==> src/rtl/dlx_pipe_pkg.sv <==
// rtl/dlx_pipe_pkg.sv - shared DLX pipeline widths, NOP encoding and width helper
package dlx_pipe_pkg;

  localparam int INSTR_W = 32;
  localparam int PC_W    = 32;

  // Also used by decode to squash an instruction popped during a flush
  localparam logic [INSTR_W-1:0] NOP_INSTR = 32'h54000000;

  function automatic int clog2(input int n);
    int r;
    r = 0;
    for (int i = 0; i < 31; i++) begin
      if ((1 << i) < n) r = i + 1;
    end
    return r;
  endfunction

endpackage

==> src/rtl/fetch_queue_mem.sv <==
// rtl/fetch_queue_mem.sv - fetch queue storage, one sync write port, one async read port
module fetch_queue_mem #(
  parameter int DEPTH  = 4,
  parameter int ADDR_W = 2,
  parameter int DATA_W = 64
) (
  input  logic              clk,
  input  logic              we,
  input  logic [ADDR_W-1:0] waddr,
  input  logic [DATA_W-1:0] wdata,
  input  logic [ADDR_W-1:0] raddr,
  output logic [DATA_W-1:0] rdata
);

  logic [DATA_W-1:0] mem [DEPTH];

  always_ff @(posedge clk) begin
    if (we) mem[waddr] <= wdata;
  end

  assign rdata = mem[raddr];

endmodule

==> src/rtl/fetch_queue.sv <==
// rtl/fetch_queue.sv - fetch-to-decode decoupling FIFO with NOP bubble and one-cycle flush
module fetch_queue
  import dlx_pipe_pkg::*;
#(
  parameter int                 DEPTH     = 4,
  parameter logic [INSTR_W-1:0] NOP_INSTR = dlx_pipe_pkg::NOP_INSTR
) (
  input  logic                  clk,
  input  logic                  reset,
  input  logic                  flush,
  input  logic                  enq_valid,
  output logic                  enq_ready,
  input  logic [INSTR_W-1:0]    enq_instr,
  input  logic [PC_W-1:0]       enq_pc8,
  output logic                  deq_valid,
  input  logic                  deq_ready,
  output logic [INSTR_W-1:0]    deq_instr,
  output logic [PC_W-1:0]       deq_pc8,
  output logic [clog2(DEPTH):0] count
);

  localparam int PTR_W = clog2(DEPTH);
  localparam int CNT_W = PTR_W + 1;

  logic [PTR_W-1:0]        wr_ptr;
  logic [PTR_W-1:0]        rd_ptr;
  logic                    full;
  logic                    empty;
  logic                    push;
  logic                    pop;
  logic [INSTR_W+PC_W-1:0] rdata;

  // Occupancy alone decides full/empty, so the pointers may wrap freely
  assign full  = (count == CNT_W'(DEPTH));
  assign empty = (count == '0);
  assign push  = enq_valid & ~full;
  assign pop   = ~empty & deq_ready;

  always_ff @(posedge clk or negedge reset) begin
    if (!reset) begin
      wr_ptr <= '0;
      rd_ptr <= '0;
      count  <= '0;
    end else if (flush) begin
      wr_ptr <= '0;
      rd_ptr <= '0;
      count  <= '0;
    end else begin
      if (push) wr_ptr <= wr_ptr + PTR_W'(1);
      if (pop)  rd_ptr <= rd_ptr + PTR_W'(1);
      if (push && !pop)      count <= count + CNT_W'(1);
      else if (pop && !push) count <= count - CNT_W'(1);
    end
  end

  fetch_queue_mem #(
    .DEPTH  (DEPTH),
    .ADDR_W (PTR_W),
    .DATA_W (INSTR_W + PC_W)
  ) u_mem (
    .clk   (clk),
    .we    (push & ~flush),
    .waddr (wr_ptr),
    .wdata ({enq_instr, enq_pc8}),
    .raddr (rd_ptr),
    .rdata (rdata)
  );

  assign enq_ready = ~full;
  assign deq_valid = ~empty;
  assign deq_instr = empty ? NOP_INSTR : rdata[INSTR_W+PC_W-1:PC_W];
  assign deq_pc8   = empty ? '0 : rdata[PC_W-1:0];

endmodule
==> config.mk <==
export PLATFORM = ihp-sg13g2
export DESIGN_NAME = fetch_queue
export DESIGN_NICKNAME = d
export VERILOG_FILES = /design/src/rtl/dlx_pipe_pkg.sv /design/src/rtl/fetch_queue_mem.sv /design/src/rtl/fetch_queue.sv
export SDC_FILE = /design/constraint.sdc
export NUM_CORES = 1
export LEC_CHECK = 0
export BUFFER_PORTS_ARGS = -buffer_cell sg13g2_buf_2
export CAP_MARGIN = 20
export CORE_MARGIN = 20
export CORE_UTILIZATION = 45
export CTS_CLUSTER_DIAMETER = 30
export DETAILED_ROUTE_END_ITERATION = 6
export PLACE_DENSITY = 0.65
export SETUP_SLACK_MARGIN = 0.2
export SLEW_MARGIN = 30
export SYNTH_ARGS = -nofsm -noshare
export SYNTH_HDL_FRONTEND = slang
export SYNTH_HIERARCHICAL = 1
export SYNTH_SLANG_ARGS = --single-unit
==> constraint.sdc <==
create_clock -name clk -period 1.3 [get_ports clk]
set_input_delay 0.195 -clock clk [delete_from_list [all_inputs] [get_ports clk]]
set_output_delay 0.195 -clock clk [all_outputs]
set_load 0.01 [all_outputs]
==> impl_metrics.tcl, run 1 <==
set metrics [dict create \
    setup_viol 66 \
    crit_required_ps 1110 \
    postSynthAreaPerCell_sq_um 29.9 \
    wire_per_inst_um 28.6 \
    design_area_sq_um 34900 \
    p_leak_nw 1310 \
    startpoint_type "flip-flop" \
    setup_slack_ps -199 \
    crit_path_frequent_cell "buf_16" \
    r2r-end "wr_ptr[0]" \
    ioPinCount 138 \
    drt-initial-drc-count 286 \
    r2r_cells 14 \
    clk_pin_slew_worst_paths_ps 20 \
    p_seq_share_pct 41.3 \
    fin_nets 1466 \
    synthCells 754 \
    antenna_left 0 \
    cts_buffers 98 \
    fin_crit_sh_pct 115 \
    whs_path_depth 2 \
    pwr-share-clk_pct 48.5 \
    synth_seq_cells 263 \
    slowest_delay_ps 250 \
    post_dp_cell_area_sq_um 25600 \
    crit_chain "buf_16 -> buf_8 -> buf_16 -> mux4_1 -> and2_1 -> buf_2" \
    grtUsageTotal_pct 7.86 \
    finalHoldViolations 0 \
    status "finished with violations" \
    vias 7651 \
    rsz0062_at_grt "yes" \
    hold_path_class "in -> reg" \
    root_buffer "buf_8" \
    rrSetupSlack_ps -60 \
    end_kind "primary output" \
    worst_pin_slew_ps 180 \
    rows 58 \
    synthToLayoutAreaGrowth_pct 55.0 \
    start_util_pct 46.1 \
    synth_top_area_share_pct 57.2 \
    synth_area_sq_um 22500 \
    worstSetupPathType "reg -> out" \
    routed_wirelength_um 41900 \
    gp_congestion 0.510 \
    slew_headroom_pct 92.8 \
    cts_tree "done" \
    layout-drive-gt1-share_pct 28.7 \
    drv_cap 0 \
    overflow 0 \
    crit_path_max_fanout 7 \
    grt_pass1_vias 8684 \
    synth_flop_cell "dfrbpq_1" \
    antenna_found_initial 0 \
    ys_top_cells_by_count "dfrbpq_1 (263), mux2_1 (254), mux4_1 (64)" \
    fin_skew_ps 14.0 \
    hpwl_um 28100 \
    slowest_stage "dfrbpq_2" \
    nFillCells 1880 \
    violations "max-fanout violations, negative setup slack" \
    ys_types 30 \
    placed_cells 1189 \
    grt_max_degree 17 \
    drv_fanout 1 \
    powerDensity_nw_per_um2 1010 \
    min_from "enq_pc8[16]" \
    swShare_pct 17.1 \
    dr.pass1.iters 4 \
    yosysWarnings 4 \
    reg2reg_from "count[2]" \
    cellInternalPower_w 0.0293 \
    synthTopCellsByArea "dfrbpq_1 (57%), mux2_1 (20%), mux4_1 (11%)" \
    die_w_um 264 \
    cts_max_path_buffers 3 \
    hold_end "u_mem/mem[2][16]" \
    die_area_sq_um 69600 \
    dieHeight_um 264 \
    power.switching_w 0.00606 \
    synth.largest_area_cell "dfrbpq_1" \
    vdd_drop_max_mv 11.2 \
    arrival_ps 1300 \
    min_period_ps 1500 \
    slew_violations 0 \
    diodes 0 \
    vias_per_cell 5.23 \
    seq_area_frac_synth_pct 57.2 \
    n_tap_cell 0 \
    route.detailed.drc 0 \
    max_freq_mhz 667 \
    finalNonFillerCells 1463 \
    p_comb_share_pct 10.2 \
    clock_sinks 263 \
    yosysMostFrequentCell "dfrbpq_1" \
    grt_pass1_wl_um 63300 \
    clk_latency_ps 400 \
    cts.htree.levels 4 \
    io_buffer_count 137 \
    fin_setup_tns_ps -10290 \
    core-area_sq_um 48900 \
]
[cells by family after synthesis]
kind of cell	Yosys count	synth area share, %
multiplexers	322	31.6
buffers and inverters	62	6.72
AND/OR/NAND/NOR	95	3.98
other	1	0.0322
AO/OA/AOI/OAI	10	0.443
XOR/XNOR	1	0.0644
flip-flops	263	57.2
[worst max path at each step]
stage                    from               end  slack, ps  depth (start not counted)
finish              rd_ptr[0]       deq_pc8[18]       -200                          6
floorplan            count[0]  u_mem/mem[1][10]        190                          8
detailed placement  enq_valid  u_mem/mem[1][37]         20                          9
global placement    enq_valid  u_mem/mem[1][56]         20                          9
CTS                 rd_ptr[0]     deq_instr[26]       -240                          5
global route        rd_ptr[0]       deq_pc8[29]       -310                          5
[power by group through the flow]
| stage | Sequential (W) | Combinational, W | Clock (W) |
|---|---|---|---|
| after floorplan | 0.0144 | 0.00236 | 0 |
| after global placement | 0.0146 | 0.00295 | 0 |
| after detailed placement | 0.0147 | 0.00298 | 0 |
| after CTS | 0.0146 | 0.00344 | 0.0172 |
| after global routing | 0.0148 | 0.00390 | 0.0177 |
| final | 0.0146 | 0.00361 | 0.0172 |
[flip-flops by register name, indices dropped and copies added, names as in the netlist]
name and count:
rd_ptr 2, wr_ptr 2, count 3, u_mem/mem 256
[cells in the final DEF, fill, tap and decap left out, drive strengths merged]
| master | count |
|---|---|
| nand2 | 5 |
| a221oi | 1 |
| nand2b | 4 |
| xor2 | 1 |
| o21ai | 4 |
| and2 | 62 |
| or3 | 1 |
| a21oi | 4 |
| nor3 | 4 |
| buf | 405 |
| nor2b | 2 |
| dfrbpq | 263 |
| nand3 | 3 |
| a21o | 1 |
| mux4 | 64 |
| tiehi | 256 |
| nor4 | 3 |
| inv | 56 |
| and3 | 2 |
| mux2 | 258 |
| dlygate4sd3 | 55 |
| nand3b | 4 |
| nor2 | 5 |
[per-layer routing]
layer / wire (um) / share of wire [%] / GRT usage, % / up-vias
Metal1: - / - / - / 4161
Metal2: 23300 / 56 / 19.5 / 3429
Metal3: 18200 / 44 / 12.6 / 61
Metal4: 334 / 0.80 / 0 / 0
Metal5: 0 / 0 / 0 / -
[cell type report]
cell class	instances	area (sq um)	area share (%)
sequential	263	12900	36.9
multi-input combinational	428	8160	23.3
timing repair buffer	341	6420	18.4
clock buffer	119	5250	15.0
tie	256	1860	5.32
clock inverter	47	303	0.867
inverter	9	63.5	0.182
[critical path: cells and delay by family, from the launching register on]
family	cells	cell delay, ps
muxes	1	210
buffers and inverters	4	360
and+or+nand+nor	1	80
DFF	1	250
[stage by stage]
step | setup slack, ps | hold WS [ps] | total power (W) | utilization [%]
5_1_grt | -315 | -0.515 | 0.0364 | 71.4
4_1_cts | -239 | 0.0693 | 0.0353 | 69.9
6_report | -199 | 26.4 | 0.0354 | 71.4
3_3_place_gp | 18.4 | 308 | 0.0176 | 52.3
3_5_place_dp | 18.4 | 309 | 0.0177 | 52.3
2_1_floorplan | 192 | 290 | 0.0167 | -
[what timing repair did]
item	4_1_cts	5_1_grt
resized for setup	167	43
setup endpoints to repair	306	326
setup buffers	37	16
hold buffers	47	8
pin swaps	7	10
endpoints found under the hold margin	143	20
Power figures use the tool's default switching activity.
==> inputs of run 2 (changes only) <==
Settings changed: CTS_CLUSTER_SIZE set to 7.
Clock period 1.3 ns to 1.47 ns, I/O delays scaled along.
==> run 2 against run 1 <==
  * The run still ends with max-fanout violations, negative setup slack unresolved
  * Final cell count fell by 4.8%
  * Die area unchanged
  * Register-to-register slack improved by 170 ps
  * First-iteration DRC count down 36%
  * Critical path type unchanged
  * Largest cell class unchanged
==> impl_metrics.tcl, run 2 (same netlist as run 1, synthesis figures left out) <==
set metrics [dict create \
    crit_chain "buf_8 -> nor3_2 -> inv_2 -> buf_16 -> buf_2 -> and2_1 -> buf_2" \
    routed_wirelength_um 40700 \
    fin_crit_sh_pct 103 \
    p_leak_nw 1380 \
    die_area_sq_um 69600 \
    max_freq_mhz 659 \
    multi_input_area_sq_um 8150 \
    rows 58 \
    post_dp_cell_area_sq_um 25300 \
    start_util_pct 46.1 \
    dieHeight_um 264 \
    startpoint_type "flip-flop" \
    design_area_sq_um 33000 \
    setup_slack_ps -47.8 \
    top_regs "u_mem/mem (256), count (3)" \
    route.detailed.drc 0 \
    wire_per_inst_um 29.2 \
    reg2reg_from "count[0]" \
    fin_setup_tns_ps -1500 \
    antenna_left 0 \
    core-area_sq_um 48900 \
    min_from "enq_instr[1]" \
    overflow 0 \
    cts_max_path_buffers 3 \
    regArea_sq_um 12900 \
    cts_tree "done" \
    clk_pin_slew_worst_paths_ps 20 \
    cts.htree.levels 4 \
    min_period_ps 1520 \
    vias_per_cell 5.24 \
    synthToLayoutAreaGrowth_pct 46.5 \
    slowest_stage "dfrbpq_2" \
    hold_path_class "in -> reg" \
    die_w_um 264 \
    cts_buffers 94 \
    drt-initial-drc-count 184 \
    ioPinCount 138 \
    diodes 0 \
    clk_latency_ps 390 \
    antenna_found_initial 0 \
    setup_viol 57 \
    placed_cells 1191 \
    drv_cap 0 \
    vdd_drop_max_mv 6.86 \
    n_tap_cell 0 \
    dr.pass1.iters 4 \
    powerDensity_nw_per_um2 900 \
    grt_pass1_wl_um 60800 \
    nFillCells 1992 \
    path_buf_inv 5 \
    layout_commonest_cell "dfrbpq_1" \
    drv_fanout 1 \
    vias 7306 \
    largest_reg_flops 256 \
    worst_pin_slew_ps 201 \
    crit_path_max_fanout 8 \
    arrival_ps 1300 \
    end_kind "primary output" \
    violations "max-fanout violations, negative setup slack" \
    slew_violations 0 \
    root_buffer "buf_8" \
    final_core_util_pct 67.5 \
    critPathLaunch "count[0]" \
    fin_skew_ps 12.7 \
    grtUsageTotal_pct 7.56 \
    status "finished with violations" \
    slew_headroom_pct 92.0 \
    grt_pass1_vias 8300 \
    final_cell_mix "dfrbpq_1 (260), tiehi (256), mux2_1 (254), buf_16 (155), buf_2 (150)" \
    worstSetupPathType "reg -> out" \
    finalHoldViolations 0 \
    rsz0062_at_grt "yes" \
    crit_path_frequent_cell "buf_2" \
    slowest_delay_ps 180 \
    critPathTopFamily "buffers and inverters" \
    layout-drive-gt1-share_pct 28.0 \
    top_register "u_mem/mem" \
    gp_congestion 0.517 \
    hpwl_um 28600 \
    clock_sinks 263 \
    crit_required_ps 1250 \
    grt_max_degree 17 \
    fin_nets 1406 \
    finalNonFillerCells 1393 \
    io_buffer_count 137 \
]
-- run 2: cell types whose count changed in the layout (fill, tap and decap cells not counted) --
cell and delta:
dfrbpq_1 +1, buf_2 +3, dfrbpq_2 -1, inv_4 +3, inv_2 -7, dlygate4sd3_1 -50, buf_8 +2, nand2_2 -1
nand2_1 +1, inv_1 -2, buf_4 -3, buf_1 +10, buf_16 -26
-- run 2: repair_timing --
action,in CTS,in global routing
setup buffers,20,25
gates resized for setup,123,95
pin swaps,6,5
endpoints found under the setup margin,267,294
hold buffers,1,4
hold endpoints to repair,1,8
-- run 2: power breakdown --
group,internal [W],switching (W)
combinational,0.00208,0.000946
sequential,0.0122,0.000665
clock,0.0103,0.00347
-- run 2: final timing paths --
kind	to	slack (ps)	cells past startpoint
min in group asynchronous	count[1]	90	1
worst max register to register	wr_ptr[0]	110	15
worst min-delay path	u_mem/mem[2][33]	50	2
worst min register to register	u_mem/mem[3][32]	310	1
max in group asynchronous	wr_ptr[1]	1360	1
worst max-delay path	deq_instr[12]	-50	7
-- run 2: area by class of cell --
type,count,area share (%)
flip-flops and latches,263,39.0
multi-input cells,428,24.7
repair buffers,285,15.4
clock buffers,111,14.3
tie cells,256,5.63
clock inverters,41,0.835
inverters,9,0.187
-- run 2: routing by layer --
layer	wire length [um]	track usage, %
Metal2	22200	18.1
Metal5	0	0
Metal4	184	0.0125
Metal3	18200	12.7
-- run 2: metrics by stage --
stage                     setup WS, ps  hold slack (ps)  power, W
after floorplan                    221              292    0.0148
after global placement            52.1              308    0.0155
after detailed placement          34.4              311    0.0156
after CTS                        -44.7             8.51    0.0296
after global routing              -146            0.119    0.0306
final                            -47.8             46.4    0.0297
==> inputs of run 3 (changes only) <==
==> constraint.sdc (replaced) <==
create_clock -name clk -period 1.5 [get_ports clk]
set_input_delay 0.075 -clock clk [delete_from_list [all_inputs] [get_ports clk]]
set_output_delay 0.075 -clock clk [all_outputs]
set_load 0.01 [all_outputs]
==> run 3 against run 2 <==
  * The run ends with max-fanout violations unresolved
  * Critical path depth is 3 higher
  * Clock-buffer cell count is 10 higher
  * Core utilization is 2.1 points higher
  * Cell area is 3.0% higher
  * Setup slack better by 190 ps
  * Via count is 3.3% higher
  * Sequential cell count stayed put
  * Largest power group unchanged
  * Sequential share of layout area is 1.1 points lower
  * First-iteration DRC count is 18% higher
  * Clock power is 9% higher
==> impl_metrics.tcl, run 3 (same netlist as run 1, synthesis figures left out) <==
set metrics [dict create \
    status "finished with violations" \
    violations "max-fanout violations" \
    setup_slack_ps 145 \
    die_area_sq_um 69600 \
    top_regs "u_mem/mem (256), count (3)" \
    clk_latency_ps 400 \
    layout-drive-gt1-share_pct 27.1 \
    finalHoldViolations 0 \
    startpoint_type "flip-flop" \
    post_dp_cell_area_sq_um 25100 \
    slew_violations 0 \
    cts_buffers 98 \
    fin_nets 1455 \
    clock_sinks 263 \
    design_area_sq_um 34000 \
    grt_pass1_wl_um 62000 \
    crit_path_frequent_cell "buf_8" \
    clk_pin_slew_worst_paths_ps 20 \
    layout_commonest_cell "dfrbpq_1" \
    hpwl_um 28900 \
    antenna_found_initial 0 \
    crit_chain "buf_1 -> nor2_2 -> a21oi_2 -> and2_2 -> inv_4 -> nor3_2 -> buf_8 -> buf_8 -> buf_16 -> mux2_1" \
    post-place-ws_ps 92.1 \
    start_util_pct 46.1 \
    hold_end "u_mem/mem[1][38]" \
    core-area_sq_um 48900 \
    final_cell_mix "dfrbpq_1 (259), tiehi (256), mux2_1 (254), buf_16 (153), buf_2 (144)" \
    fin_skew_ps 19.1 \
    wire_per_inst_um 28.8 \
    route.detailed.drc 0 \
    cts_max_path_buffers 3 \
    rrSetupSlack_ps 140 \
    vdd_drop_max_mv 10.2 \
    drv_cap 0 \
    regArea_sq_um 12900 \
    die_w_um 264 \
    worst_pin_slew_ps 186 \
    dieHeight_um 264 \
    synthToLayoutAreaGrowth_pct 50.9 \
    grtUsageTotal_pct 7.72 \
    worstSetupPathType "reg -> reg" \
    io_buffer_count 137 \
    drt-initial-drc-count 218 \
    rows 58 \
    drv_fanout 1 \
    whs_path_depth 3 \
    top_register "u_mem/mem" \
    crit_required_ps 1780 \
    ioPinCount 138 \
    routed_wirelength_um 41800 \
    gp_congestion 0.515 \
    max_freq_mhz 738 \
    n_tap_cell 0 \
    largest_reg_flops 256 \
    min_from "enq_instr[6]" \
    min_period_ps 1360 \
    grt_max_degree 17 \
    dr.pass1.iters 4 \
    crit_path_max_fanout 8 \
    antenna_left 0 \
    vias 7548 \
    fin_crit_sh_pct 90.4 \
    powerDensity_nw_per_um2 904 \
    setup_viol 0 \
    vias_per_cell 5.19 \
    diodes 0 \
    slew_headroom_pct 92.6 \
    nFillCells 1913 \
    p_leak_nw 1350 \
    cts.htree.levels 4 \
    arrival_ps 1640 \
    slowest_delay_ps 190 \
    rsz0062_at_grt "yes" \
    overflow 0 \
    fin_setup_tns_ps 0 \
    r2r-end "u_mem/mem[0][15]" \
    hold_path_class "in -> reg" \
    multi_input_area_sq_um 8150 \
    reg2reg_from "count[0]" \
    cts_tree "done" \
    slowest_stage "dfrbpq_2" \
    r2r_cells 10 \
    grt_pass1_vias 8453 \
    end_kind "flip-flop" \
    root_buffer "buf_8" \
]
[run 3: what timing repair did]
item | CTS | global route
hold buffers | 69 | 0
pin swaps | 5 | 6
setup buffers | 9 | 21
gates resized for setup | 106 | 106
hold endpoints to repair | 268 | 0
setup endpoints to repair | 276 | 298
[run 3: worst max-delay path, delay by kind of cell, from the launching register on]
family / cells / cell delay [ps]
compound gates: 1 / 90
buf+inv: 5 / 430
flops: 1 / 190
mux: 1 / 150
simple gates: 3 / 370
[run 3: worst max path at each step]
stage                          from          endpoint  slack (ps)  cells past startpoint
final                      count[0]  u_mem/mem[0][15]         140                     10
after global routing       count[0]       deq_pc8[19]          30                      7
after CTS                 rd_ptr[0]     deq_instr[30]         120                      5
after detailed placement   count[1]  u_mem/mem[0][15]          90                      8
after global placement     count[0]  u_mem/mem[1][23]         110                      8
after floorplan            count[0]   u_mem/mem[0][0]         250                      8
[run 3: routing by layer]
layer	GRT usage, %	vias up	routed length (um)
Metal3	12.3	15	17600
Metal5	0	-	0
Metal4	0	0	104
Metal1	-	4152	-
Metal2	19.3	3381	24100
[run 3: layout make-up]
type | instances | area share, %
Inverter | 9 | 0.192
Sequential cell | 263 | 37.9
Tie cell | 256 | 5.46
Clock buffer | 121 | 15.7
Timing Repair Buffer | 330 | 15.9
Clock inverter | 46 | 0.853
Multi-Input combinational cell | 428 | 24.0
[run 3: through the flow]
step	hold slack, ps	utilization, %	cells	total power, W
detailed placement	294	51.2	1187	0.0152
floorplan	172	-	1009	0.0145
global route	181	69.5	1453	0.0316
finish	253	69.5	1453	0.0308
global placement	296	51.2	1187	0.0152
CTS	221	66.5	1432	0.0306
[run 3: where the power goes]
part	total (W)	switching, W	internal, W
clock network	0.0151	0.00363	0.0114
registers	0.0127	0.000654	0.0120
logic	0.00305	0.000958	0.00209
total	0.0308	0.00525	0.0255
